$ cat src/rtl/branch_target_buffer_pkg.sv
// Shared defaults and write-decode type for the fully-associative branch target buffer.
package branch_target_buffer_pkg;

    localparam int unsigned BTB_ADDR_WIDTH = 32;
    localparam int unsigned BTB_DEPTH      = 32;
    localparam int unsigned BTB_DEPTH_LOG2 = 5;

    // What a resolved-branch write does to the table this cycle.
    typedef enum logic [1:0] {
        WrNone   = 2'd0,
        WrUpdate = 2'd1,
        WrAlloc  = 2'd2
    } wr_op_e;

endpackage

$ cat src/rtl/branch_target_buffer_priority_encoder.sv
// Lowest-set-bit priority encoder with an any-set flag.
module priority_encoder #(
    parameter int unsigned WIDTH      = 32,
    parameter int unsigned WIDTH_LOG2 = 5
) (
    input  logic [WIDTH-1:0]      i_req,
    output logic [WIDTH_LOG2-1:0] o_idx,
    output logic                  o_any
);

    always_comb begin
        o_idx = '0;
        o_any = |i_req;
        // Scan downwards so the lowest set index is the last one written.
        for (int i = WIDTH - 1; i >= 0; i--) begin
            if (i_req[i]) begin
                o_idx = WIDTH_LOG2'(i);
            end
        end
    end

endmodule

$ cat src/rtl/branch_target_buffer.sv
// Fully-associative branch target buffer: combinational fetch lookup, resolve-stage update
// with saturating direction counters, invalid-first then round-robin replacement.
module branch_target_buffer
    import branch_target_buffer_pkg::*;
#(
    parameter int unsigned ADDR_WIDTH = BTB_ADDR_WIDTH,
    parameter int unsigned DEPTH      = BTB_DEPTH,
    parameter int unsigned DEPTH_LOG2 = BTB_DEPTH_LOG2,
    parameter int unsigned CTR_WIDTH  = 2,
    parameter int unsigned ALLOC_NT   = 0
) (
    input  logic                  i_clk,
    input  logic                  i_reset,        // asynchronous, active low
    input  logic                  i_flush,
    input  logic                  i_write,
    input  logic [ADDR_WIDTH-1:0] i_write_key,
    input  logic [ADDR_WIDTH-1:0] i_write_val,
    input  logic                  i_write_taken,
    input  logic [ADDR_WIDTH-1:0] i_read_key,
    output logic [ADDR_WIDTH-1:0] o_read_val,
    output logic                  o_read_valid,
    output logic                  o_read_hit,
    output logic [DEPTH_LOG2:0]   o_occupancy
);

    localparam logic [CTR_WIDTH-1:0] CTR_MAX = '1;

    logic [DEPTH-1:0]      r_valid;
    logic [ADDR_WIDTH-1:0] r_key [DEPTH];
    logic [ADDR_WIDTH-1:0] r_val [DEPTH];
    logic [CTR_WIDTH-1:0]  r_ctr [DEPTH];
    logic [DEPTH_LOG2-1:0] r_rr_ptr;
    logic [DEPTH_LOG2:0]   r_occupancy;

    logic [DEPTH-1:0]      w_rd_match;
    logic [DEPTH-1:0]      w_wr_match;
    logic [DEPTH-1:0]      w_invalid;
    logic [DEPTH_LOG2-1:0] w_rd_idx;
    logic [DEPTH_LOG2-1:0] w_wr_idx;
    logic [DEPTH_LOG2-1:0] w_inv_idx;
    logic                  w_rd_any;
    logic                  w_wr_any;
    logic                  w_inv_any;
    logic [DEPTH_LOG2-1:0] w_victim;
    logic [CTR_WIDTH-1:0]  w_ctr_cur;
    logic [CTR_WIDTH-1:0]  w_ctr_next;
    wr_op_e                w_op;

    // A valid entry matches regardless of its counter value.
    always_comb begin
        for (int i = 0; i < int'(DEPTH); i++) begin
            w_rd_match[i] = r_valid[i] && (r_key[i] == i_read_key);
            w_wr_match[i] = r_valid[i] && (r_key[i] == i_write_key);
        end
    end

    assign w_invalid = ~r_valid;

    priority_encoder #(
        .WIDTH      (DEPTH),
        .WIDTH_LOG2 (DEPTH_LOG2)
    ) u_rd_enc (
        .i_req (w_rd_match),
        .o_idx (w_rd_idx),
        .o_any (w_rd_any)
    );

    priority_encoder #(
        .WIDTH      (DEPTH),
        .WIDTH_LOG2 (DEPTH_LOG2)
    ) u_wr_enc (
        .i_req (w_wr_match),
        .o_idx (w_wr_idx),
        .o_any (w_wr_any)
    );

    priority_encoder #(
        .WIDTH      (DEPTH),
        .WIDTH_LOG2 (DEPTH_LOG2)
    ) u_inv_enc (
        .i_req (w_invalid),
        .o_idx (w_inv_idx),
        .o_any (w_inv_any)
    );

    assign o_read_hit   = w_rd_any;
    assign o_read_val   = w_rd_any ? r_val[w_rd_idx] : '0;
    assign o_read_valid = w_rd_any & r_ctr[w_rd_idx][CTR_WIDTH-1];
    assign o_occupancy  = r_occupancy;

    always_comb begin
        w_op = WrNone;
        if (i_write && !i_flush) begin
            if (w_wr_any) begin
                w_op = WrUpdate;
            end else if (i_write_taken || (ALLOC_NT != 0)) begin
                w_op = WrAlloc;
            end
        end
    end

    assign w_victim  = w_inv_any ? w_inv_idx : r_rr_ptr;
    assign w_ctr_cur = r_ctr[w_wr_idx];

    // Saturating counter step; explicit end checks so the value never wraps.
    always_comb begin
        w_ctr_next = w_ctr_cur;
        if (i_write_taken) begin
            if (w_ctr_cur != CTR_MAX) begin
                w_ctr_next = w_ctr_cur + CTR_WIDTH'(1);
            end
        end else if (w_ctr_cur != '0) begin
            w_ctr_next = w_ctr_cur - CTR_WIDTH'(1);
        end
    end

    always_ff @(posedge i_clk or negedge i_reset) begin
        if (!i_reset) begin
            r_valid     <= '0;
            r_rr_ptr    <= '0;
            r_occupancy <= '0;
            for (int i = 0; i < int'(DEPTH); i++) begin
                r_key[i] <= '0;
                r_val[i] <= '0;
                r_ctr[i] <= '0;
            end
        end else if (i_flush) begin
            r_valid     <= '0;
            r_rr_ptr    <= '0;
            r_occupancy <= '0;
        end else begin
            case (w_op)
                WrUpdate: begin
                    r_ctr[w_wr_idx] <= w_ctr_next;
                    if (i_write_taken) begin
                        r_val[w_wr_idx] <= i_write_val;
                    end
                end
                WrAlloc: begin
                    r_valid[w_victim] <= 1'b1;
                    r_key[w_victim]   <= i_write_key;
                    r_val[w_victim]   <= i_write_val;
                    r_ctr[w_victim]   <= i_write_taken ? CTR_MAX : '0;
                    // Filling a free slot grows occupancy; evicting advances the pointer.
                    if (w_inv_any) begin
                        r_occupancy <= r_occupancy + (DEPTH_LOG2 + 1)'(1);
                    end else begin
                        r_rr_ptr <= r_rr_ptr + DEPTH_LOG2'(1);
                    end
                end
                default: begin
                end
            endcase
        end
    end

endmodule

$ cat config.mk
export PLATFORM = asap7
export DESIGN_NAME = branch_target_buffer
export DESIGN_NICKNAME = d
export VERILOG_FILES = /design/src/rtl/branch_target_buffer_pkg.sv /design/src/rtl/branch_target_buffer_priority_encoder.sv /design/src/rtl/branch_target_buffer.sv
export SDC_FILE = /design/constraint.sdc
export NUM_CORES = 2
export LEC_CHECK = 0
export BUFFER_PORTS_ARGS = -buffer_cell BUFx2_ASAP7_75t_R
export CAP_MARGIN = 20
export CORE_UTILIZATION = 40
export CORNER = TC
export CTS_CLUSTER_DIAMETER = 15
export DETAILED_ROUTE_END_ITERATION = 10
export MAX_ROUTING_LAYER = M5
export SETUP_SLACK_MARGIN = 5.0
export SYNTH_ARGS = -nofsm -noshare
export SYNTH_HDL_FRONTEND = slang
export SYNTH_SLANG_ARGS = --single-unit
$ cat constraint.sdc
# times in ps, capacitances in fF
create_clock -name i_clk -period 1520 [get_ports i_clk]
set_clock_uncertainty 10 [all_clocks]
set_input_delay 0 -clock i_clk [delete_from_list [all_inputs] [get_ports i_clk]]
set_output_delay 0 -clock i_clk [all_outputs]
set_load 1 [all_outputs]
# Word level (Yosys, flattened, before mapping)
# Index checks and enable logic that the tools add are counted.
[totals]
register_bits = 2155
inputBits = 101
out_inout_bits = 40
wordCells = 407
[op_classes]
add_sub_neg = 4
n_lt_le_gt_ge = 7
n_eq_ne = 69
n_mux = 140
n_bitwise = 7
n_reduce_logical = 81
[op_table]
columns = ["op", "n"]
rows = [
  ["$bwmux 1024", 3],
  ["$eq 32x32->1", 64],
  ["$pmux 1024 s2", 1],
  ["$mux 1024", 1],
  ["$mux 5", 100],
  ["$demux 32 s5", 2],
  ["$mux 32", 7],
  ["$bmux 32 s5", 1],
  ["$bwmux 64", 2],
  ["$pmux 64 s2", 1],
  ["$reduce_or 32->1", 3],
  ["$logic_and 1x1->1", 68],
  ["$not 32->32", 1],
  ["$or 32x32->32", 1],
  ["$mux 2", 13],
  ["$bmux 2 s5", 2],
  ["$demux 2 s5", 2],
  ["$ge 6x6->1 const B", 3],
  ["$mux 6", 3],
  ["$not 5->6", 3],
  ["$lt 6x1->1 const B", 2],
  ["$reduce_and 2->1", 4],
  ["$reduce_bool 2->1", 4],
  ["$add 6x1->6 const B", 1],
  ["other kinds (14)", 16],
]

# Longest topological paths before layout
[depth]
ltp_word = 43
ltp_mapped = 24
ltp_nobuf = 18

# Modules after synthesis
# From an unflattened synthesis, not the netlist that was laid out.
[unflattened]
cells_unflattened = 13328
hier_area_um2 = 1919.020
[modules_own_cells]
columns = ["module", "instances", "cells_per_inst", "area_per_inst_um2"]
rows = [
  ["branch_target_buffer", 1, 13100, 1899.074],
  ["priority_encoder", 3, 76, 6.648],
]

# Worst setup path before layout
# OpenSTA, ideal clock, no wires.
[synth_path]
kind = "register -> register"
start = "register r_key[511] (netlist name)"
end = "register r_ctr[50] (netlist name)"
arrival_ps = 681.4
required_time_ps = 1485.8
path_slack_ps = 804.5
path_stages_with_launch = 21
n_path_buf = 2
period_less_slack_ps = 715.5
path_cell_list = "DFFASRHQNx1 XNOR2x2 OR4x1 OR5x1 OR5x1 AND2x2 OA211x2 OA211x2 OA21x2 OA21x2 BUFx6f AND2x4 AND3x2 AO32x1 OR4x1 AO211x2 OR3x1 MAJx2 BUFx6f AND4x1 AOI21x1"
[synth_via]
elab_chain_cells = 28
word_cells_on_any_way = 44
[synth_rtl]
columns = ["item", "line", "rtl"]
rows = [
  ["start, declared", "branch_target_buffer.sv:29", "logic [ADDR_WIDTH-1:0] r_key [DEPTH];"],
  ["start signal, assigned by index", "branch_target_buffer.sv:141", "r_key[w_victim] <= i_write_key;"],
  ["$eq 32x32->1 *", "branch_target_buffer.sv:53", "w_wr_match[i] = r_valid[i] && (r_key[i] == i_write_key);"],
  ["$logic_and 1x1->1 *", "branch_target_buffer.sv:53", ""],
  ["$mux 5 (17 in series)", "branch_target_buffer_priority_encoder.sv:16", "if (i_req[i]) begin"],
  ["$not 5->6 (not written as such)", "branch_target_buffer.sv:103, branch_target_buffer.sv:134", ""],
  ["$bmux 2 s5", "branch_target_buffer.sv:103", "assign w_ctr_cur = r_ctr[w_wr_idx];"],
  ["$mux 2 (not written as such) (2 in series)", "branch_target_buffer.sv:103", ""],
  ["$sub 2x1->2 (tied with other cells)", "branch_target_buffer.sv:113", "w_ctr_next = w_ctr_cur - CTR_WIDTH'(1);"],
  ["$mux 2, on equally long branches", "branch_target_buffer.sv:112, branch_target_buffer.sv:109", ""],
  ["$mux 2", "branch_target_buffer.sv:108", "if (i_write_taken) begin"],
  ["$bwmux 64", "branch_target_buffer.sv:134", "r_ctr[w_wr_idx] <= w_ctr_next;"],
  ["$pmux 64 s2", "branch_target_buffer.sv:132", "case (w_op)"],
  ["end signal, assigned by index", "branch_target_buffer.sv:134", ""],
  ["end signal, assigned by index", "branch_target_buffer.sv:143", "r_ctr[w_victim] <= i_write_taken ? CTR_MAX : '0;"],
  ["end, declared", "branch_target_buffer.sv:31", "logic [CTR_WIDTH-1:0] r_ctr [DEPTH];"],
]
# Every way passes the cells marked *; elsewhere a longest branch is shown, timed or not. The select of a mux whose other input is x is not followed.
# A chain may end at the register's enable or synchronous reset.

# Worst setup path after layout
[layout_path]
start = "input port i_read_key[7]"
end = "output port o_read_val[29]"
[layout_via]
elab_chain_cells = 39
word_cells_on_any_way = 102
[layout_rtl]
columns = ["item", "line", "rtl"]
rows = [
  ["start, declared", "branch_target_buffer.sv:19", "input logic [ADDR_WIDTH-1:0] i_read_key,"],
  ["$eq 32x32->1", "branch_target_buffer.sv:52", "w_rd_match[i] = r_valid[i] && (r_key[i] == i_read_key);"],
  ["$logic_and 1x1->1", "branch_target_buffer.sv:52", ""],
  ["$mux 5 (32 in series)", "branch_target_buffer_priority_encoder.sv:16", ""],
  ["$not 5->6 (not written as such)", "branch_target_buffer.sv:87", "assign o_read_val = w_rd_any ? r_val[w_rd_idx] : '0;"],
  ["$bmux 32 s5", "branch_target_buffer.sv:87", ""],
  ["$mux 32 (not written as such) (2 in series)", "branch_target_buffer.sv:87", ""],
  ["$mux 32 *", "branch_target_buffer.sv:87", ""],
  ["end, declared", "branch_target_buffer.sv:20", "output logic [ADDR_WIDTH-1:0] o_read_val,"],
]
# Marked as above.

==> summary.md <==
| Metric | Value |
|---|---|
| Status | `complete, but fails checks` |
| Failing checks | `slew limit` |
| Setup crit start kind | `input port` |
| Crit share post-route | `approximately three quarters` |
| Clock buffer depth | `4` |
| Clock network fraction of total power | `approximately 45%` |
| Most frequent cell after synthesis | `NAND2x1` |
| Critical setup path kind | `in -> out` |
| Die width | `72.0 um` |
| # fillers | `about 24000` |
| CTS Sinks | `roughly 2200` |
| Worst IR Drop VDD | `roughly 2.0 mV` |
| Post-CTS Setup Inserts | `0` |
| Die ar. | `roughly 5200 um^2` |
| Fin. Hold Viols | `0` |
| Layout Cells excl Fill | `between 15000 and 20000` |
| Cts bufs inserted | `between 100 and 150` |
| Initial DRC Count | `around 4300` |
| Placer Congestion | `approximately 0.71` |
| RSZ-0062 raised after global routing | `false` |
| Flop pwr share | `about 41%` |
| Setup TNS | `0 ps` |
| Relative slew slack | `-12.3%` |
| CP required | `roughly 1500 ps` |
| Main synth FF type | `DFFASRHQNx1` |
| Pre-CTS setup slack | `about 480 ps` |
| Synthesized cell area | `1960 um^2` |
| H-tree levels | `4` |
| Top post-synthesis cells by area | `DFFASRHQNx1 42%, OA21x2 11%, NAND2x1 11%` |
| Fmax | `~870 MHz` |
| Seq/Total Area, Yosys | `41.7%` |
| Min cycle time layout | `about 1100 ps` |
| Row count | `258` |
| First-pass GRT wire length | `a little over 90000 um` |
| Comb power frac | `between 10% and 20%` |
| DR vias/cell | `~9.4` |
| Post-route DRC | `0` |
| Power per cell area | `1770 nW/um^2` |
| Storage element area | `between 800 and 900 um^2` |
| M2 wire length | `23800 um` |
| Synth cell types | `between 40 and 50` |
| CP Data Arrival Time | `around 1100 ps` |
| Vias post-DR | `about 150k` |
| Io pins | `between 100 and 150` |
| Static Leakage | `between 1.5 and 2 uW` |
| Post-synth top cells | `2413 x NAND2x1, 2182 x OA21x2, 2155 x DFFASRHQNx1` |
| Pre-antenna DRT Iters | `8` |
| # setup viols final | `0` |
| Multi-input gate area | `1020 um^2` |
| Synth warn | `1` |
| Top Layer Used | `M5` |
| Vias in the first global route | `120000` |
| Cell accounting for the most synthesized area | `DFFASRHQNx1` |
| Int Pwr | `around 2700 uW` |
| Initial Utilization | `about two fifths` |
| Post-layout nets | `roughly 15000` |
| Core area | `4870 um^2` |
| Hold Crit Class | `in -> reg` |
| CTS tree | `built` |
| DRT antenna net count | `0` |
| Skew-Pair Late Insertion Delay | `approximately 130 ps` |
| Crit Path Max Fanout | `60` |
| Worst setup margin | `approximately 380 ps` |
| HPWL Detailed | `41200 um` |
| Sw power | `about 1000 uW` |
| Total Power | `3780 uW` |
| Switch share | `a little over a quarter` |
| Clk slew on worst S/H paths | `approximately 19 ps` |
| Synthesized flop and latch total | `between 2000 and 2500` |
| Worst-margin pin slew | `~360 ps` |
| Die Y | `approximately 70 um` |
| Share of cells above drive strength 1 | `34.5%` |
| Wire length on M4 | `8960 um` |
| Synth top area share | `a little over two fifths` |
| Largest net degree at the start of global routing | `130` |
| Antenna Cells | `0` |
| Inst Count DP | `15600` |
| Routed wl M3 | `~34000 um` |
| Final Cell Area | `2130 um^2` |
| Cell count after synthesis | `between 10000 and 15000` |
| Critical Path End Type | `output port` |
| Routed WL | `between 60000 and 70000 um` |
| Post-synth ARST share | `100%` |
| Congestion Overflow GR | `0` |
| Area Overhead vs Synth | `8.71%` |
| Slew Limit Fails | `between 70 and 80` |
| Area post-placement | `around 2000 um^2` |
| Mean post-synth cell area | `around 0.15 um^2` |
| GRT Total Usage | `just under 20%` |
| PortBufs | `140` |
| Root Buffer | `BUFx16f` |
| Max-cap viol count | `0` |
| Routed len/inst | `4.16 um` |
-- final cells by class --
class | instances | area share [%]
multi-input cells | 9433 | 47.9
flip-flops and latches | 2155 | 38.3
tie cells | 2155 | 4.42
repair buffers | 842 | 3.41
clock buffers | 194 | 3.24
inverters | 652 | 1.34
well taps | 776 | 1.06
clock inverters | 43 | 0.269
-- cell families (layout without fill, tap and decap cells) --
logic type               count (synthesis)  count (layout)  synth area share (%)
AND/OR/NAND/NOR                       4095            4095                  19.0
other                                    1            2155               0.00223
buffers and inverters                 1887            1731                  6.26
adder cells (fa/ha/maj)                  2               2                0.0134
XOR/XNOR                              1109            1109                  9.08
flip-flops                            2155            2155                  41.7
AO/OA/AOI/OAI                         4227            4227                  23.9
-- per-layer routing --
metal,vias to the layer above,GRT usage [%]
M7,-,-
M6,0,-
M5,0,1.74
M4,1032,3.35
M3,13200,31.2
M2,90300,36.3
M1,48000,-
-- power groups by stage --
stage | logic, uW | clock network [uW] | registers [uW]
finish | 545 | 1690 | 1540
global route | 558 | 1750 | 1540
global placement | 505 | 0 | 1580
detailed placement | 507 | 0 | 1570
CTS | 531 | 1690 | 1540
floorplan | 402 | 0 | 1560
-- worst max-delay path, stage by stage --
cell	delay (ps)
BUFx2	75
BUFx3	87
XNOR2x2	53
OR4x1	37
OR5x1	53
OR4x1	35
OR4x1	56
AND2x2	33
NAND2x1	15
OA211x2	32
OAI21x1	18
AND4x1	41
BUFx6f	36
BUFx24	42
BUFx3	81
OA211x2	74
OR3x1	31
OA211x2	39
AO21x1	31
AO21x1	34
BUFx2	31
-- stage by stage --
| stage | hold slack [ps] | util (%) |
|---|---|---|
| after CTS | 0.0519 | 43.7 |
| after global routing | 19.0 | 43.7 |
| after floorplan | -31.2 | - |
| final | 24.8 | 43.7 |
| after global placement | 3.12 | 41.5 |
| after detailed placement | 3.73 | 41.5 |
-- sequential cells by signal, summed over array words and instances (netlist names) --
| name | count |
|---|---|
| r_rr_ptr | 5 |
| r_val | 1024 |
| o_occupancy | 6 |
| r_valid | 32 |
| r_key | 1024 |
| r_ctr | 64 |
-- layout by cell type (no fill, tap or decap), drive strengths merged, types with 184 or more instances in the layout --
| cell | Yosys | final |
|---|---|---|
| NAND2 | 2415 | 2415 |
| OA21 | 2182 | 2182 |
| DFFASRHQN | 2155 | 2155 |
| TIEHI | 1 | 2155 |
| BUF | 1235 | 1036 |
| XNOR2 | 925 | 925 |
| INV | 652 | 688 |
| AO21 | 587 | 587 |
| OR4 | 380 | 380 |
| AND2 | 380 | 380 |
| OA211 | 370 | 370 |
| OAI22 | 302 | 302 |
| AO22 | 288 | 288 |
| OR3 | 268 | 268 |
| NOR2 | 184 | 184 |
| XOR2 | 184 | 184 |
-- final timing paths --
path | start | endpoint | slack [ps] | depth (start not counted)
max | i_read_key[7] | o_read_val[29] | 375 | 21
min | i_write_val[22] | r_val[982] | 25 | 7
min in group asynchronous | i_reset | r_key[64] | 30 | 10
max in group asynchronous | i_reset | r_val[615] | 1086 | 12
min reg2reg | r_ctr[28] | r_ctr[28] | 48 | 1
max reg2reg | r_valid[29] | r_val[483] | 574 | 20
-- what timing repair did --
item | in CTS | in global routing
hold buffers | 448 | 0
hold endpoints to repair | 2780 | 0
endpoints found under the setup margin | 0 | 0
Power figures use the tool's default switching activity.
